==> config.mk <==
export PLATFORM = ihp-sg13g2
export DESIGN_NAME = store_commit_buffer_flat
export DESIGN_NICKNAME = d
export VERILOG_FILES = /design/src/rtl/store_commit_buffer_if.sv /design/src/rtl/store_commit_buffer.sv /design/src/flat_wrapper.sv
export SDC_FILE = /design/constraint.sdc
export NUM_CORES = 1
export LEC_CHECK = 0
export ABC_CLOCK_PERIOD_IN_PS = 2180
export BUFFER_PORTS_ARGS = -buffer_cell sg13g2_buf_2
export CAP_MARGIN = 20
export CORE_MARGIN = 22
export CORE_UTILIZATION = 58
export CTS_CLUSTER_DIAMETER = 50
export DETAILED_ROUTE_END_ITERATION = 10
export PLACE_DENSITY = 0.81
export SLEW_MARGIN = 20
export SYNTH_ARGS = -nofsm -noshare
export SYNTH_HDL_FRONTEND = slang
export SYNTH_SLANG_ARGS = --single-unit
==> constraint.sdc <==
create_clock -name clock -period 2.18 [get_ports clock]
set_input_delay 0 -clock clock [delete_from_list [all_inputs] [get_ports clock]]
set_output_delay 0 -clock clock [all_outputs]
set_load 0.02 [all_outputs]
==> src/rtl/store_commit_buffer_if.sv <==
`default_nettype none
// =============================================================================
// Interface : store_commit_buffer_if
// Store issue, memory write and ROB completion signals of the store commit buffer.
// Revision  : 1.0
// =============================================================================
interface store_commit_buffer_if #(
    parameter int DEPTH = 4,
    parameter int ROB_W = 6
);
    localparam int CNT_W = $clog2(DEPTH) + 1;

    logic             st_valid;
    logic             st_ready;
    logic [31:0]      st_data;
    logic [31:0]      st_addr;
    logic [2:0]       st_subtype;
    logic [ROB_W-1:0] st_rob;
    logic             flush;
    logic             mem_req;
    logic [31:0]      mem_addr;
    logic [31:0]      mem_wdata;
    logic [3:0]       mem_be;
    logic             mem_ack;
    logic             done_valid;
    logic [ROB_W-1:0] done_rob;
    logic             done_err;
    logic [CNT_W-1:0] count;

    modport slave (
        input  st_valid, st_data, st_addr, st_subtype, st_rob, flush, mem_ack,
        output st_ready, mem_req, mem_addr, mem_wdata, mem_be,
               done_valid, done_rob, done_err, count
    );

    modport master (
        output st_valid, st_data, st_addr, st_subtype, st_rob, flush, mem_ack,
        input  st_ready, mem_req, mem_addr, mem_wdata, mem_be,
               done_valid, done_rob, done_err, count
    );
endinterface
`default_nettype wire

==> src/rtl/store_commit_buffer.sv <==
`default_nettype none
// =============================================================================
// Module   : store_commit_buffer
// In-order store FIFO draining to data memory over req/ack, reporting each
// retired store to the ROB. Optional macro: STORE_MISALIGN_CHECK_EN.
// Revision : 1.0
// =============================================================================
module store_commit_buffer #(
    parameter int               DEPTH       = 4,
    parameter int               ROB_W       = 6,
    parameter logic [ROB_W-1:0] INVALID_ROB = 6'h10
) (
    input  wire logic            clock,
    input  wire logic            reset,
    store_commit_buffer_if.slave bus
);
    localparam int         PTR_W  = $clog2(DEPTH);
    localparam int         CNT_W  = PTR_W + 1;
    localparam logic [2:0] SUB_SB = 3'b000;
    localparam logic [2:0] SUB_SH = 3'b001;
    localparam logic [2:0] SUB_SW = 3'b010;

    typedef enum logic [1:0] {
        S_IDLE = 2'd0,
        S_REQ  = 2'd1,
        S_DONE = 2'd2
    } state_t;

    state_t           r_state;
    state_t           w_state_nxt;

    logic [31:0]      r_data [DEPTH];
    logic [31:0]      r_addr [DEPTH];
    logic [2:0]       r_sub  [DEPTH];
    logic [ROB_W-1:0] r_rob  [DEPTH];
    logic [PTR_W-1:0] r_head;
    logic [PTR_W-1:0] r_tail;
    logic [CNT_W-1:0] r_count;
    logic             r_kill;

    logic             r_mem_req;
    logic [31:0]      r_mem_addr;
    logic [31:0]      r_mem_wdata;
    logic [3:0]       r_mem_be;
    logic             r_done_valid;
    logic [ROB_W-1:0] r_done_rob;

    logic             w_push;
    logic             w_pop;
    logic             w_load;
    logic             w_done_set;
    logic             w_reject;
    logic [31:0]      w_hd_data;
    logic [31:0]      w_hd_addr;
    logic [2:0]       w_hd_sub;
    logic [ROB_W-1:0] w_hd_rob;
    logic [3:0]       w_be;
    logic [31:0]      w_wdata;
    logic [PTR_W-1:0] w_head_inc;

    assign w_hd_data  = r_data[r_head];
    assign w_hd_addr  = r_addr[r_head];
    assign w_hd_sub   = r_sub[r_head];
    assign w_hd_rob   = r_rob[r_head];
    assign w_head_inc = r_head + PTR_W'(1);

    assign bus.st_ready = (r_count < CNT_W'(DEPTH));
    assign w_push       = bus.st_valid & bus.st_ready & ~bus.flush;

    always_comb begin
        w_be    = 4'b0000;
        w_wdata = w_hd_data;
        case (w_hd_sub)
            SUB_SB: begin
                w_be    = 4'b0001 << w_hd_addr[1:0];
                w_wdata = {4{w_hd_data[7:0]}};
            end
            SUB_SH: begin
                w_be    = w_hd_addr[1] ? 4'b1100 : 4'b0011;
                w_wdata = {2{w_hd_data[15:0]}};
            end
            SUB_SW:  w_be = 4'b1111;
            default: w_be = 4'b0000;
        endcase
    end

`ifdef STORE_MISALIGN_CHECK_EN
    logic w_misalign;
    logic w_err_set;
    logic r_done_err;

    assign w_misalign = ((w_hd_sub == SUB_SH) && w_hd_addr[0]) ||
                        ((w_hd_sub == SUB_SW) && (w_hd_addr[1:0] != 2'b00));
    assign w_reject   = (w_hd_sub > SUB_SW) || w_misalign;
    assign w_err_set  = w_done_set && (r_state == S_IDLE) && w_misalign;
`else
    assign w_reject   = (w_hd_sub > SUB_SW);
`endif

    // Rejected stores never touch memory: popped straight into the done pulse.
    always_comb begin
        w_state_nxt = r_state;
        w_load      = 1'b0;
        w_pop       = 1'b0;
        w_done_set  = 1'b0;
        case (r_state)
            S_IDLE: begin
                if (!bus.flush && (r_count != '0)) begin
                    if (w_reject) begin
                        w_pop       = 1'b1;
                        w_done_set  = 1'b1;
                        w_state_nxt = S_DONE;
                    end else begin
                        w_load      = 1'b1;
                        w_state_nxt = S_REQ;
                    end
                end
            end
            S_REQ: begin
                if (bus.mem_ack) begin
                    w_pop = 1'b1;
                    if (r_kill || bus.flush) begin
                        w_state_nxt = S_IDLE;
                    end else begin
                        w_done_set  = 1'b1;
                        w_state_nxt = S_DONE;
                    end
                end
            end
            S_DONE:  w_state_nxt = S_IDLE;
            default: w_state_nxt = S_IDLE;
        endcase
    end

    always_ff @(posedge clock) begin
        if (w_push) begin
            r_data[r_tail] <= bus.st_data;
            r_addr[r_tail] <= bus.st_addr;
            r_sub[r_tail]  <= bus.st_subtype;
            r_rob[r_tail]  <= bus.st_rob;
        end
    end

    always_ff @(posedge clock or posedge reset) begin
        if (reset) begin
            r_state      <= S_IDLE;
            r_head       <= '0;
            r_tail       <= '0;
            r_count      <= '0;
            r_kill       <= 1'b0;
            r_mem_req    <= 1'b0;
            r_mem_addr   <= '0;
            r_mem_wdata  <= '0;
            r_mem_be     <= '0;
            r_done_valid <= 1'b0;
            r_done_rob   <= INVALID_ROB;
        end else begin
            r_state      <= w_state_nxt;
            r_done_valid <= w_done_set;
            r_done_rob   <= w_done_set ? w_hd_rob : INVALID_ROB;

            if (w_load) begin
                r_mem_req   <= 1'b1;
                r_mem_addr  <= {w_hd_addr[31:2], 2'b00};
                r_mem_wdata <= w_wdata;
                r_mem_be    <= w_be;
            end else if ((r_state == S_REQ) && bus.mem_ack) begin
                r_mem_req <= 1'b0;
            end

            // A flushed in-flight write still completes, but its done is dropped.
            r_kill <= (r_state == S_REQ) && !bus.mem_ack && (r_kill || bus.flush);

            if (bus.flush) begin
                if ((r_state == S_REQ) && !w_pop) begin
                    r_tail  <= w_head_inc;
                    r_count <= CNT_W'(1);
                end else begin
                    r_head  <= w_pop ? w_head_inc : r_head;
                    r_tail  <= w_pop ? w_head_inc : r_head;
                    r_count <= '0;
                end
            end else begin
                if (w_push) r_tail <= r_tail + PTR_W'(1);
                if (w_pop)  r_head <= w_head_inc;
                r_count <= r_count + CNT_W'(w_push) - CNT_W'(w_pop);
            end
        end
    end

`ifdef STORE_MISALIGN_CHECK_EN
    always_ff @(posedge clock or posedge reset) begin
        if (reset) r_done_err <= 1'b0;
        else       r_done_err <= w_err_set;
    end
    assign bus.done_err = r_done_err;
`else
    assign bus.done_err = 1'b0;
`endif

    assign bus.mem_req    = r_mem_req;
    assign bus.mem_addr   = r_mem_addr;
    assign bus.mem_wdata  = r_mem_wdata;
    assign bus.mem_be     = r_mem_be;
    assign bus.done_valid = r_done_valid;
    assign bus.done_rob   = r_done_rob;
    assign bus.count      = r_count;
endmodule
`default_nettype wire

==> src/flat_wrapper.sv <==
// flat-port wrapper written by rule: the top's interface ports become plain ports
module store_commit_buffer_flat 
#(
    parameter int               DEPTH       = 4,
    parameter int               ROB_W       = 6,
    parameter logic [ROB_W-1:0] INVALID_ROB = 6'h10
)
  (clock, reset, bus_st_valid, bus_st_data, bus_st_addr, bus_st_subtype, bus_st_rob, bus_flush, bus_mem_ack, bus_st_ready, bus_mem_req, bus_mem_addr, bus_mem_wdata, bus_mem_be, bus_done_valid, bus_done_rob, bus_done_err, bus_count);
  store_commit_buffer_if #(.DEPTH(DEPTH), .ROB_W(ROB_W)) bus_i ();
  input  wire logic clock;
  input  wire logic reset;
  input wire logic [$bits(bus_i.st_valid)-1:0] bus_st_valid;
  input wire logic [$bits(bus_i.st_data)-1:0] bus_st_data;
  input wire logic [$bits(bus_i.st_addr)-1:0] bus_st_addr;
  input wire logic [$bits(bus_i.st_subtype)-1:0] bus_st_subtype;
  input wire logic [$bits(bus_i.st_rob)-1:0] bus_st_rob;
  input wire logic [$bits(bus_i.flush)-1:0] bus_flush;
  input wire logic [$bits(bus_i.mem_ack)-1:0] bus_mem_ack;
  output wire logic [$bits(bus_i.st_ready)-1:0] bus_st_ready;
  output wire logic [$bits(bus_i.mem_req)-1:0] bus_mem_req;
  output wire logic [$bits(bus_i.mem_addr)-1:0] bus_mem_addr;
  output wire logic [$bits(bus_i.mem_wdata)-1:0] bus_mem_wdata;
  output wire logic [$bits(bus_i.mem_be)-1:0] bus_mem_be;
  output wire logic [$bits(bus_i.done_valid)-1:0] bus_done_valid;
  output wire logic [$bits(bus_i.done_rob)-1:0] bus_done_rob;
  output wire logic [$bits(bus_i.done_err)-1:0] bus_done_err;
  output wire logic [$bits(bus_i.count)-1:0] bus_count;
  assign bus_i.st_valid = bus_st_valid;
  assign bus_i.st_data = bus_st_data;
  assign bus_i.st_addr = bus_st_addr;
  assign bus_i.st_subtype = bus_st_subtype;
  assign bus_i.st_rob = bus_st_rob;
  assign bus_i.flush = bus_flush;
  assign bus_i.mem_ack = bus_mem_ack;
  assign bus_st_ready = bus_i.st_ready;
  assign bus_mem_req = bus_i.mem_req;
  assign bus_mem_addr = bus_i.mem_addr;
  assign bus_mem_wdata = bus_i.mem_wdata;
  assign bus_mem_be = bus_i.mem_be;
  assign bus_done_valid = bus_i.done_valid;
  assign bus_done_rob = bus_i.done_rob;
  assign bus_done_err = bus_i.done_err;
  assign bus_count = bus_i.count;
  store_commit_buffer #(.DEPTH(DEPTH), .ROB_W(ROB_W), .INVALID_ROB(INVALID_ROB)) u_core (.clock(clock), .reset(reset), .bus(bus_i));
endmodule
==> results of run 1 <==
cells by family (layout without fill, tap and decap cells):
| logic type | Yosys count | in the layout | share of synthesized area [%] |
|---|---|---|---|
| compound gates | 40 | 40 | 1.338 |
| other cells | 2 | 295 | 0.04825 |
| buf+inv | 92 | 441 | 3.432 |
| flops | 376 | 376 | 61.23 |
| xor+xnor | 6 | 6 | 0.2895 |
| mux | 444 | 444 | 31.62 |
| simple gates | 69 | 69 | 2.039 |
cell type report:
cell class	count	share of cell area, %
clock buffers	72	7.834
clock inverters	12	0.2208
inverters	14	0.2016
multi-input cells	559	28.09
flip-flops and latches	376	48.73
tie cells	295	5.664
repair buffers	343	9.264
critical path: stages, from the launching register on:
cell and delay, ns:
sg13g2_dfrbpq_1 0.32, sg13g2_buf_2 0.26, sg13g2_buf_1 0.38, sg13g2_mux4_1 0.41, sg13g2_mux2_1 0.17, sg13g2_a21oi_1 0.09
sg13g2_o21ai_1 0.06
state kept, by name, indices dropped and copies added (netlist names), 3 cells and up:
register              cells
u_core.r_rob             24
u_core.bus.mem_addr      30
u_core.bus.mem_be         4
u_core.r_data           128
u_core.r_addr           128
u_core.bus.mem_wdata     32
u_core.bus.done_rob       6
u_core.bus.count          3
u_core.r_sub             12
final timing paths:
path / start / to / slack [ns] / depth (start not counted)
max reg2reg: u_core.r_head[0] / u_core.bus.mem_wdata[24] / 0.36 / 6
min reg2reg: u_core.r_kill / u_core.r_kill / 0.31 / 2
min in group clock: bus_flush / u_core.bus.done_valid / 0.22 / 3
max: u_core.r_head[0] / u_core.bus.mem_wdata[24] / 0.36 / 6
min: reset / u_core.bus.done_rob[0] / 0.04 / 2
max in group asynchronous: reset / u_core.bus.mem_addr[9] / 1.52 / 4
layer usage:
| metal | track usage, % | share of wire, % | vias to the layer above |
|---|---|---|---|
| Metal1 | - | - | 5139 |
| Metal2 | 23.20 | 54 | 4436 |
| Metal3 | 14.69 | 44 | 108 |
| Metal4 | 0.04726 | 1.4 | 0 |
| Metal5 | 0 | 0 | - |
power by group through the flow:
stage	Sequential, mW	Combinational (mW)	Clock (mW)
2_1_floorplan	15.2	6.17	0
3_3_place_gp	15.3	7.81	0
3_5_place_dp	15.4	7.96	0
4_1_cts	15.3	8.11	6.48
5_1_grt	15.6	8.66	6.72
6_report	15.3	8.07	6.46
stage by stage:
stage	hold slack [ns]	cells	total power, mW
after detailed placement	0.1516	1511	23.31
after global placement	0.1449	1511	23.08
final	0.04130	1671	29.81
after CTS	0.007942	1671	29.88
after global routing	0.01453	1671	30.94
after floorplan	0.1292	1322	21.32
layout by cell type (no fill, tap or decap), types with 16 or more instances in the layout:
master	count
sg13g2_dfrbpq_1	376
sg13g2_mux2_1	371
sg13g2_tiehi	292
sg13g2_buf_2	169
sg13g2_buf_1	97
sg13g2_dlygate4sd3_1	76
sg13g2_mux4_1	73
sg13g2_buf_16	58
sg13g2_inv_1	18
sg13g2_nand2_1	18
sg13g2_nor2b_1	16
what timing repair did:
| action | 4_1_cts | 5_1_grt |
|---|---|---|
| setup buffers | 0 | 0 |
| endpoints found under the setup margin | 0 | 0 |
| endpoints found under the hold margin | 303 | 0 |
| hold buffers | 76 | 0 |
==> impl_metrics.ini, run 1 <==
[outcome]
run_status = finished, final reports clean

[drt]
drcViolationCount = 0
detailroute.via_count = 9683
ant_nets = 0
drt-total-wl_mm = 52.20
post_drt_wl_per_cell_um = 31.24
metal4_length_um = 731
metal2_length_mm = 28.44
drt_iter0_markers = 412
route.detailed.vias_per_inst = 5.795
wl_metal3_mm = 23.03
drt_pass1_iterations = 5

[timing]
finalWorstSetupSlack_ns = 0.3627
setup_violations = 0
drv_fanout = 0
fmax_ghz = 0.5503
final_max_slew_viol_count = 0
timing.final.crit_share_pct = 83.36
setup_repair_after_global_routing_missed_its_margin = false
max-slew-margin-rel_pct = 83.34
worst_clock_skew_ns = 0.01017
finalHoldViolCount = 0
finalSetupTns_ns = 0
timing_worst_slew_pin_value_ns = 0.4179
final_period_minus_worst_setup_slack_ns = 1.817

[run]
max_cap_violations = 0

[clocking]
tritoncts.num_buffers = 62
clkSlewWorstSetupHoldPaths_ns = 0.03
clock_sinks = 376
tritoncts = built
post_cts_resize_count = 0
clock_latency_ns = 0.33
cts.path.max_buffers = 3
clk_root_buffer_cell = sg13g2_buf_8
cts_max_level = 3

[global_route]
gr-usage-all-layers_pct = 9.259
grt_antenna_before_repair = 0
grt_pass1_vias = 10704
final_global_route_overflow_total = 0
grt_max_degree = 9
grt_first_pass_wirelength_mm = 79.75

[cells_and_area]
final_net_count = 1729
flow.area_growth_from_synthesis_pct = 25.65
final_util_pct = 73.25
layout.cell_area.non_filler_um2 = 37800
seq_area_um2 = 18420
antenna_cells = 0
multi_input_area_um2 = 10620
fillerInstances = 1924
fraction_of_final_layout_cells_sized_beyond_drive_strength_1_pct = 15.20

[logic_synthesis]
synth_top_cell_by_area = sg13g2_dfrbpq_1
synth_top_cells_by_count = sg13g2_dfrbpq_1, sg13g2_mux2_1, sg13g2_mux4_1
register_bit_total_from_synthesis = 376
number_of_warning_messages_in_the_yosys_log = 1
proportion_of_netlist_area_held_by_the_largest_area_contributor_pct = 61.23
synth_cell_types = 33
syn-instance-count = 1029
synth.most_common_cell = sg13g2_dfrbpq_1
netlist_top_cells_area = sg13g2_dfrbpq_1, sg13g2_mux2_1, sg13g2_mux4_1
netlist_area_um2 = 30080
synth-main-ff-cell = sg13g2_dfrbpq_1
synth_sequential_area_ratio_pct = 61.23
syn_area_per_cell_um2 = 29.23

[floorplanning]
dieWidth_um = 271.7
placement_rows = 60
core_region_area_um2 = 51600
dieArea_um2 = 73840
initial_core_util_pct = 58.30
io-pin-count = 159
nWellTaps = 0
chipHeight_um = 271.7

[power_and_ir_drop]
power_density_nw_per_um2 = 788.6
max-vdd-ir-drop_mv = 9.069
switching_power_mw = 6.618
power.switching_fraction_pct = 22.20
seq_power_share_pct = 51.3
power_frac_clock_pct = 21.7
comb_power_share_pct = 27.1
total_leakage_power_nw = 1203
power_report.internal_total_mw = 23.19

[setup_path]
endpoint_kind = register
timing.critical_path.from_type = register
worstPathMaxFanout = 8
path_class = reg -> reg
critPathRequiredTime_ns = 2.39
cp.arrival_ns = 2.02

[placed_design]
dp_worst_setup_slack_ns = 0.3701
dp_hpwl_mm = 38.81
gp_routability_congestion = 0.5122
io_buffers = 155
place_area_um2 = 33510

[worst_hold_path]
hold_class = in -> async
Note: power is estimated with default switching activity, not from simulation.
==> run 2, diff against run 1 <==
ABC_CLOCK_PERIOD_IN_PS = 1700   (was 2180)
clock period = 1.7 ns   (was 2.18 ns; I/O delays follow)
==> impl_metrics.ini, run 2 (same netlist as run 1, synthesis figures left out) <==
[outcome]
run_status = finished, final reports clean

[power_and_ir_drop]
total_power_mw = 38.33
power_frac_clock_pct = 21.4
power.switching_fraction_pct = 22.30
total_leakage_power_nw = 1189
power_density_nw_per_um2 = 1009
max-vdd-ir-drop_mv = 40.48
seq_power_share_pct = 51.1
power_report.internal_total_mw = 29.78
switching_power_mw = 8.548
comb_power_share_pct = 27.4

[drt]
post_drt_wl_per_cell_um = 31.84
drt_iter0_markers = 329
drt_pass1_iterations = 4
drcViolationCount = 0
ant_nets = 0
route.detailed.vias_per_inst = 5.797
drt-total-wl_mm = 53.66
detailroute.via_count = 9768

[timing]
timing_worst_slew_pin_value_ns = 0.4254
finalHoldViolCount = 0
worst_clock_skew_ns = 0.006379
setup_violations = 0
max-slew-margin-rel_pct = 83.03
final_max_slew_viol_count = 0
fmax_ghz = 0.6233
finalSetupTns_ns = 0
timing.final.crit_share_pct = 94.38
drv_fanout = 0
final_period_minus_worst_setup_slack_ns = 1.604

[clocking]
clk_root_buffer_cell = sg13g2_buf_8
cts.path.max_buffers = 3
tritoncts = built
clkSlewWorstSetupHoldPaths_ns = 0.03
tritoncts.num_buffers = 62
clock_sinks = 376
cts.repair_timing.setup_buffer_count = 0
cts_max_level = 3
clock_latency_ns = 0.33

[global_route]
grt_max_degree = 9
gr-usage-all-layers_pct = 9.504
grt_antenna_before_repair = 0
final_global_route_overflow_total = 0
grt_pass1_vias = 10922
grt_first_pass_wirelength_mm = 81.58

[cells_and_area]
layout.cell_area.non_filler_um2 = 37980
antenna_cells = 0
layout.cells.most_common = sg13g2_dfrbpq_1
fillerInstances = 1942
flow.area_growth_from_synthesis_pct = 26.24
fraction_of_final_layout_cells_sized_beyond_drive_strength_1_pct = 16.08
layout.cells.most_common_list = sg13g2_dfrbpq_1, sg13g2_mux2_1, sg13g2_tiehi
final_net_count = 1742

[placed_design]
gp_routability_congestion = 0.5138
place_area_um2 = 33680
dp_hpwl_mm = 39.26
io_buffers = 155

[setup_path]
path_class = reg -> reg
critPathRequiredTime_ns = 1.91
timing.critical_path.from_type = register
cp.arrival_ns = 1.81
worstPathMaxFanout = 8
endpoint_kind = register

[worst_hold_path]
hold_class = in -> async

[floorplanning]
placement_rows = 60
core_region_area_um2 = 51600
io-pin-count = 159
dieWidth_um = 271.7
nWellTaps = 0
dieArea_um2 = 73840
initial_core_util_pct = 58.30
chipHeight_um = 271.7

[run]
max_cap_violations = 0
-- run 2: cell types whose count changed in the layout (fill, tap and decap cells not counted), sizes merged --
cell and delta:
buf +13, inv +1
-- run 2: final timing paths --
path	cells after the start	endpoint	startpoint	slack, ns
max	6	u_core.bus.mem_addr[31]	u_core.r_head[0]	0.1
min	2	u_core.r_tail[0]	reset	0.06
max reg2reg	6	u_core.bus.mem_addr[31]	u_core.r_head[0]	0.1
min reg2reg	2	u_core.bus.mem_wdata[28]	u_core.bus.mem_wdata[28]	0.30
max in group asynchronous	4	u_core.bus.mem_addr[8]	reset	1.12
min in group clock	3	u_core.r_data[2][4]	bus_st_data[4]	0.25
-- run 2: critical path, stage by stage, from the launching register on --
cell	delay (ns)
sg13g2_dfrbpq_1	0.29
sg13g2_mux4_1	0.38
sg13g2_a21oi_2	0.15
sg13g2_nand2_2	0.20
sg13g2_buf_8	0.16
sg13g2_buf_1	0.14
sg13g2_mux2_1	0.16
-- run 2: power groups by stage --
stage | Sequential [mW] | Combinational [mW] | Clock [mW]
after detailed placement | 19.7 | 10.3 | 0
after global placement | 19.6 | 10.1 | 0
after global routing | 19.9 | 11.3 | 8.57
final | 19.6 | 10.5 | 8.22
after CTS | 19.6 | 10.6 | 8.25
after floorplan | 19.4 | 7.91 | 0
-- run 2: final cells by class --
| cell class | count | area, µm² | area share [%] |
|---|---|---|---|
| clock inverters | 13 | 92.53 | 0.2437 |
| flip-flops and latches | 376 | 18420 | 48.50 |
| clock buffers | 72 | 2939 | 7.740 |
| inverters | 14 | 76.20 | 0.2007 |
| multi-input cells | 559 | 10640 | 28.01 |
| tie cells | 295 | 2141 | 5.638 |
| repair buffers | 356 | 3669 | 9.661 |
-- run 2: repair_timing --
| item | 4_1_cts | 5_1_grt |
|---|---|---|
| setup endpoints to repair | 0 | 83 |
| endpoints found under the hold margin | 298 | 0 |
| hold buffers | 76 | 0 |
| gates resized for setup | 0 | 3 |
-- run 2: metal layers --
| layer | track usage, % | up-vias | wire, µm |
|---|---|---|---|
| Metal1 | - | 5166 | - |
| Metal2 | 24.00 | 4484 | 29250 |
| Metal3 | 14.86 | 116 | 23350 |
| Metal4 | 0.1418 | 2 | 1049 |
| Metal5 | 0 | - | 3 |
-- run 2: through the flow --
step	utilization, %	std cells	hold WS, ns	worst slack [ns]
global placement	65.26	1524	0.2151	0.04787
floorplan	-	1322	0.1292	0.03745
global route	73.59	1685	0.06114	-0.01118
CTS	73.54	1685	0.05657	0.02899
detailed placement	65.26	1524	0.2177	0.03613
finish	73.59	1685	0.06248	0.09558
==> run 3, diff against run 2 <==
MAX_ROUTING_LAYER = Metal4   (was unset)
==> impl_metrics.ini, run 3 (same netlist as run 1, synthesis figures left out) <==
[timing]
fmax_ghz = 0.6278
setup_violations = 0
final_hold_slack_ns = 0.06584
timing_worst_slew_pin_value_ns = 0.4233
finalSetupTns_ns = 0
final_max_slew_viol_count = 0
max-slew-margin-rel_pct = 83.12
worst_clock_skew_ns = 0.006118
finalHoldViolCount = 0
final_period_minus_worst_setup_slack_ns = 1.593
finalWorstSetupSlack_ns = 0.1072
timing.final.crit_share_pct = 93.70
drv_fanout = 0

[drt]
metal4_length_um = 889
post_drt_wl_per_cell_um = 31.89
drt-total-wl_mm = 53.73
drcViolationCount = 0
route.detailed.vias_per_inst = 5.792
metal2_length_mm = 29.51
detailroute.via_count = 9759
ant_nets = 0
drt_pass1_iterations = 4
drt_iter0_markers = 358
wl_metal3_mm = 23.33

[cells_and_area]
fin_cells = 1685
layout.cells.most_common_list = sg13g2_dfrbpq_1, sg13g2_mux2_1, sg13g2_tiehi
layout.cells.most_common = sg13g2_dfrbpq_1
antenna_cells = 0
flow.area_growth_from_synthesis_pct = 26.24
fraction_of_final_layout_cells_sized_beyond_drive_strength_1_pct = 16.08
final_net_count = 1742

[setup_path]
worstPathMaxFanout = 8
path_class = reg -> reg
critPathTopFamily = multiplexers
critPathRequiredTime_ns = 1.91
path_buf_inv = 2
cp.arrival_ns = 1.80
critical_path.max_stage_delay_ns = 0.38
cp_cell_sequence = mux4_1 > a21oi_2 > nand2_2 > buf_8 > buf_1 > mux2_1
endpoint_kind = register
critical_path_slowest_stage_cell = sg13g2_mux4_1
timing.critical_path.from_type = register
regToRegSetupSlack_ns = 0.11

[clocking]
cts_max_level = 3
cts.path.max_buffers = 3
clock_latency_ns = 0.33
tritoncts = built
tritoncts.num_buffers = 62
clk_root_buffer_cell = sg13g2_buf_8
clkSlewWorstSetupHoldPaths_ns = 0.03
clock_sinks = 376

[floorplanning]
placement_rows = 60
nWellTaps = 0
io-pin-count = 159
core_region_area_um2 = 51600
initial_core_util_pct = 58.30
chipHeight_um = 271.7
dieWidth_um = 271.7
dieArea_um2 = 73840

[global_route]
gr-usage-all-layers_pct = 13.15
grt_max_degree = 9
grt_pass1_vias = 10997
final_global_route_overflow_total = 0
grt_first_pass_wirelength_mm = 81.78
grt_antenna_before_repair = 0

[placed_design]
dp_worst_setup_slack_ns = 0.03613
gp_routability_congestion = 0.6365
numPlacedInstances = 1524
io_buffers = 155
dp_hpwl_mm = 39.26

[outcome]
run_status = finished, final reports clean

[power_and_ir_drop]
total_leakage_power_nw = 1189
max-vdd-ir-drop_mv = 40.39
power_density_nw_per_um2 = 1010
total_power_mw = 38.34

[worst_hold_path]
hold_class = in -> async

[run]
max_cap_violations = 0
==> run 3: cell counts in the layout (fill, tap and decap cells not counted) <==
Identical to the previous run, type by type.
==> run 3: routing by layer <==
metal	share of wire (%)	global-route usage, %	up-vias
Metal4	1.7	0.1418	0
Metal2	55	23.95	4481
Metal5	0	-	-
Metal1	-	-	5163
Metal3	43	14.87	115
==> run 3: final cells by class <==
class / instances / area (µm²)
flip-flops and latches: 376 / 18420
fillers: 1942 / 13630
multi-input cells: 559 / 10640
repair buffers: 356 / 3669
clock buffers: 72 / 2939
tie cells: 295 / 2141
clock inverters: 13 / 92.53
inverters: 14 / 76.20
==> run 3: per-stage QoR <==
stage                     instance area [µm²]  util [%]
after floorplan                         32210         -
after global placement                  33680     65.26
after detailed placement                33680     65.26
after CTS                               37950     73.54
after global routing                    37980     73.59
final                                   37980     73.59
==> run 3: report_power, final <==
group	switching [mW]	total (mW)	internal (mW)
Sequential	1.64	19.6	18.0
Clock	2.71	8.22	5.51
Combinational	4.21	10.5	6.30
Total	8.56	38.3	29.8
==> run 3: final timing paths <==
| kind | start | end | cells after the start |
|---|---|---|---|
| setup / recovery | u_core.r_head[0] | u_core.bus.mem_addr[31] | 6 |
| hold reg to reg | u_core.r_kill | u_core.r_kill | 2 |
| hold / removal | reset | u_core.r_tail[0] | 2 |
| setup reg to reg | u_core.r_head[0] | u_core.bus.mem_addr[31] | 6 |
| min in group clock | bus_st_addr[3] | u_core.r_addr[0][3] | 3 |
| max in group asynchronous | reset | u_core.bus.mem_addr[8] | 4 |
==> run 3: worst register-to-register path, stage delays in order, from the launching register on <==
cell and delay (ns):
sg13g2_dfrbpq_1 0.29, sg13g2_mux4_1 0.38, sg13g2_a21oi_2 0.15, sg13g2_nand2_2 0.19, sg13g2_buf_8 0.16, sg13g2_buf_1 0.14, sg13g2_mux2_1 0.16
==> run 3: repair_timing <==
| item | in CTS | in global routing |
|---|---|---|
| gates resized for setup | 0 | 3 |
| endpoints found under the hold margin | 298 | 0 |
| setup buffers | 0 | 0 |
| hold buffers | 76 | 0 |
| endpoints found under the setup margin | 0 | 84 |
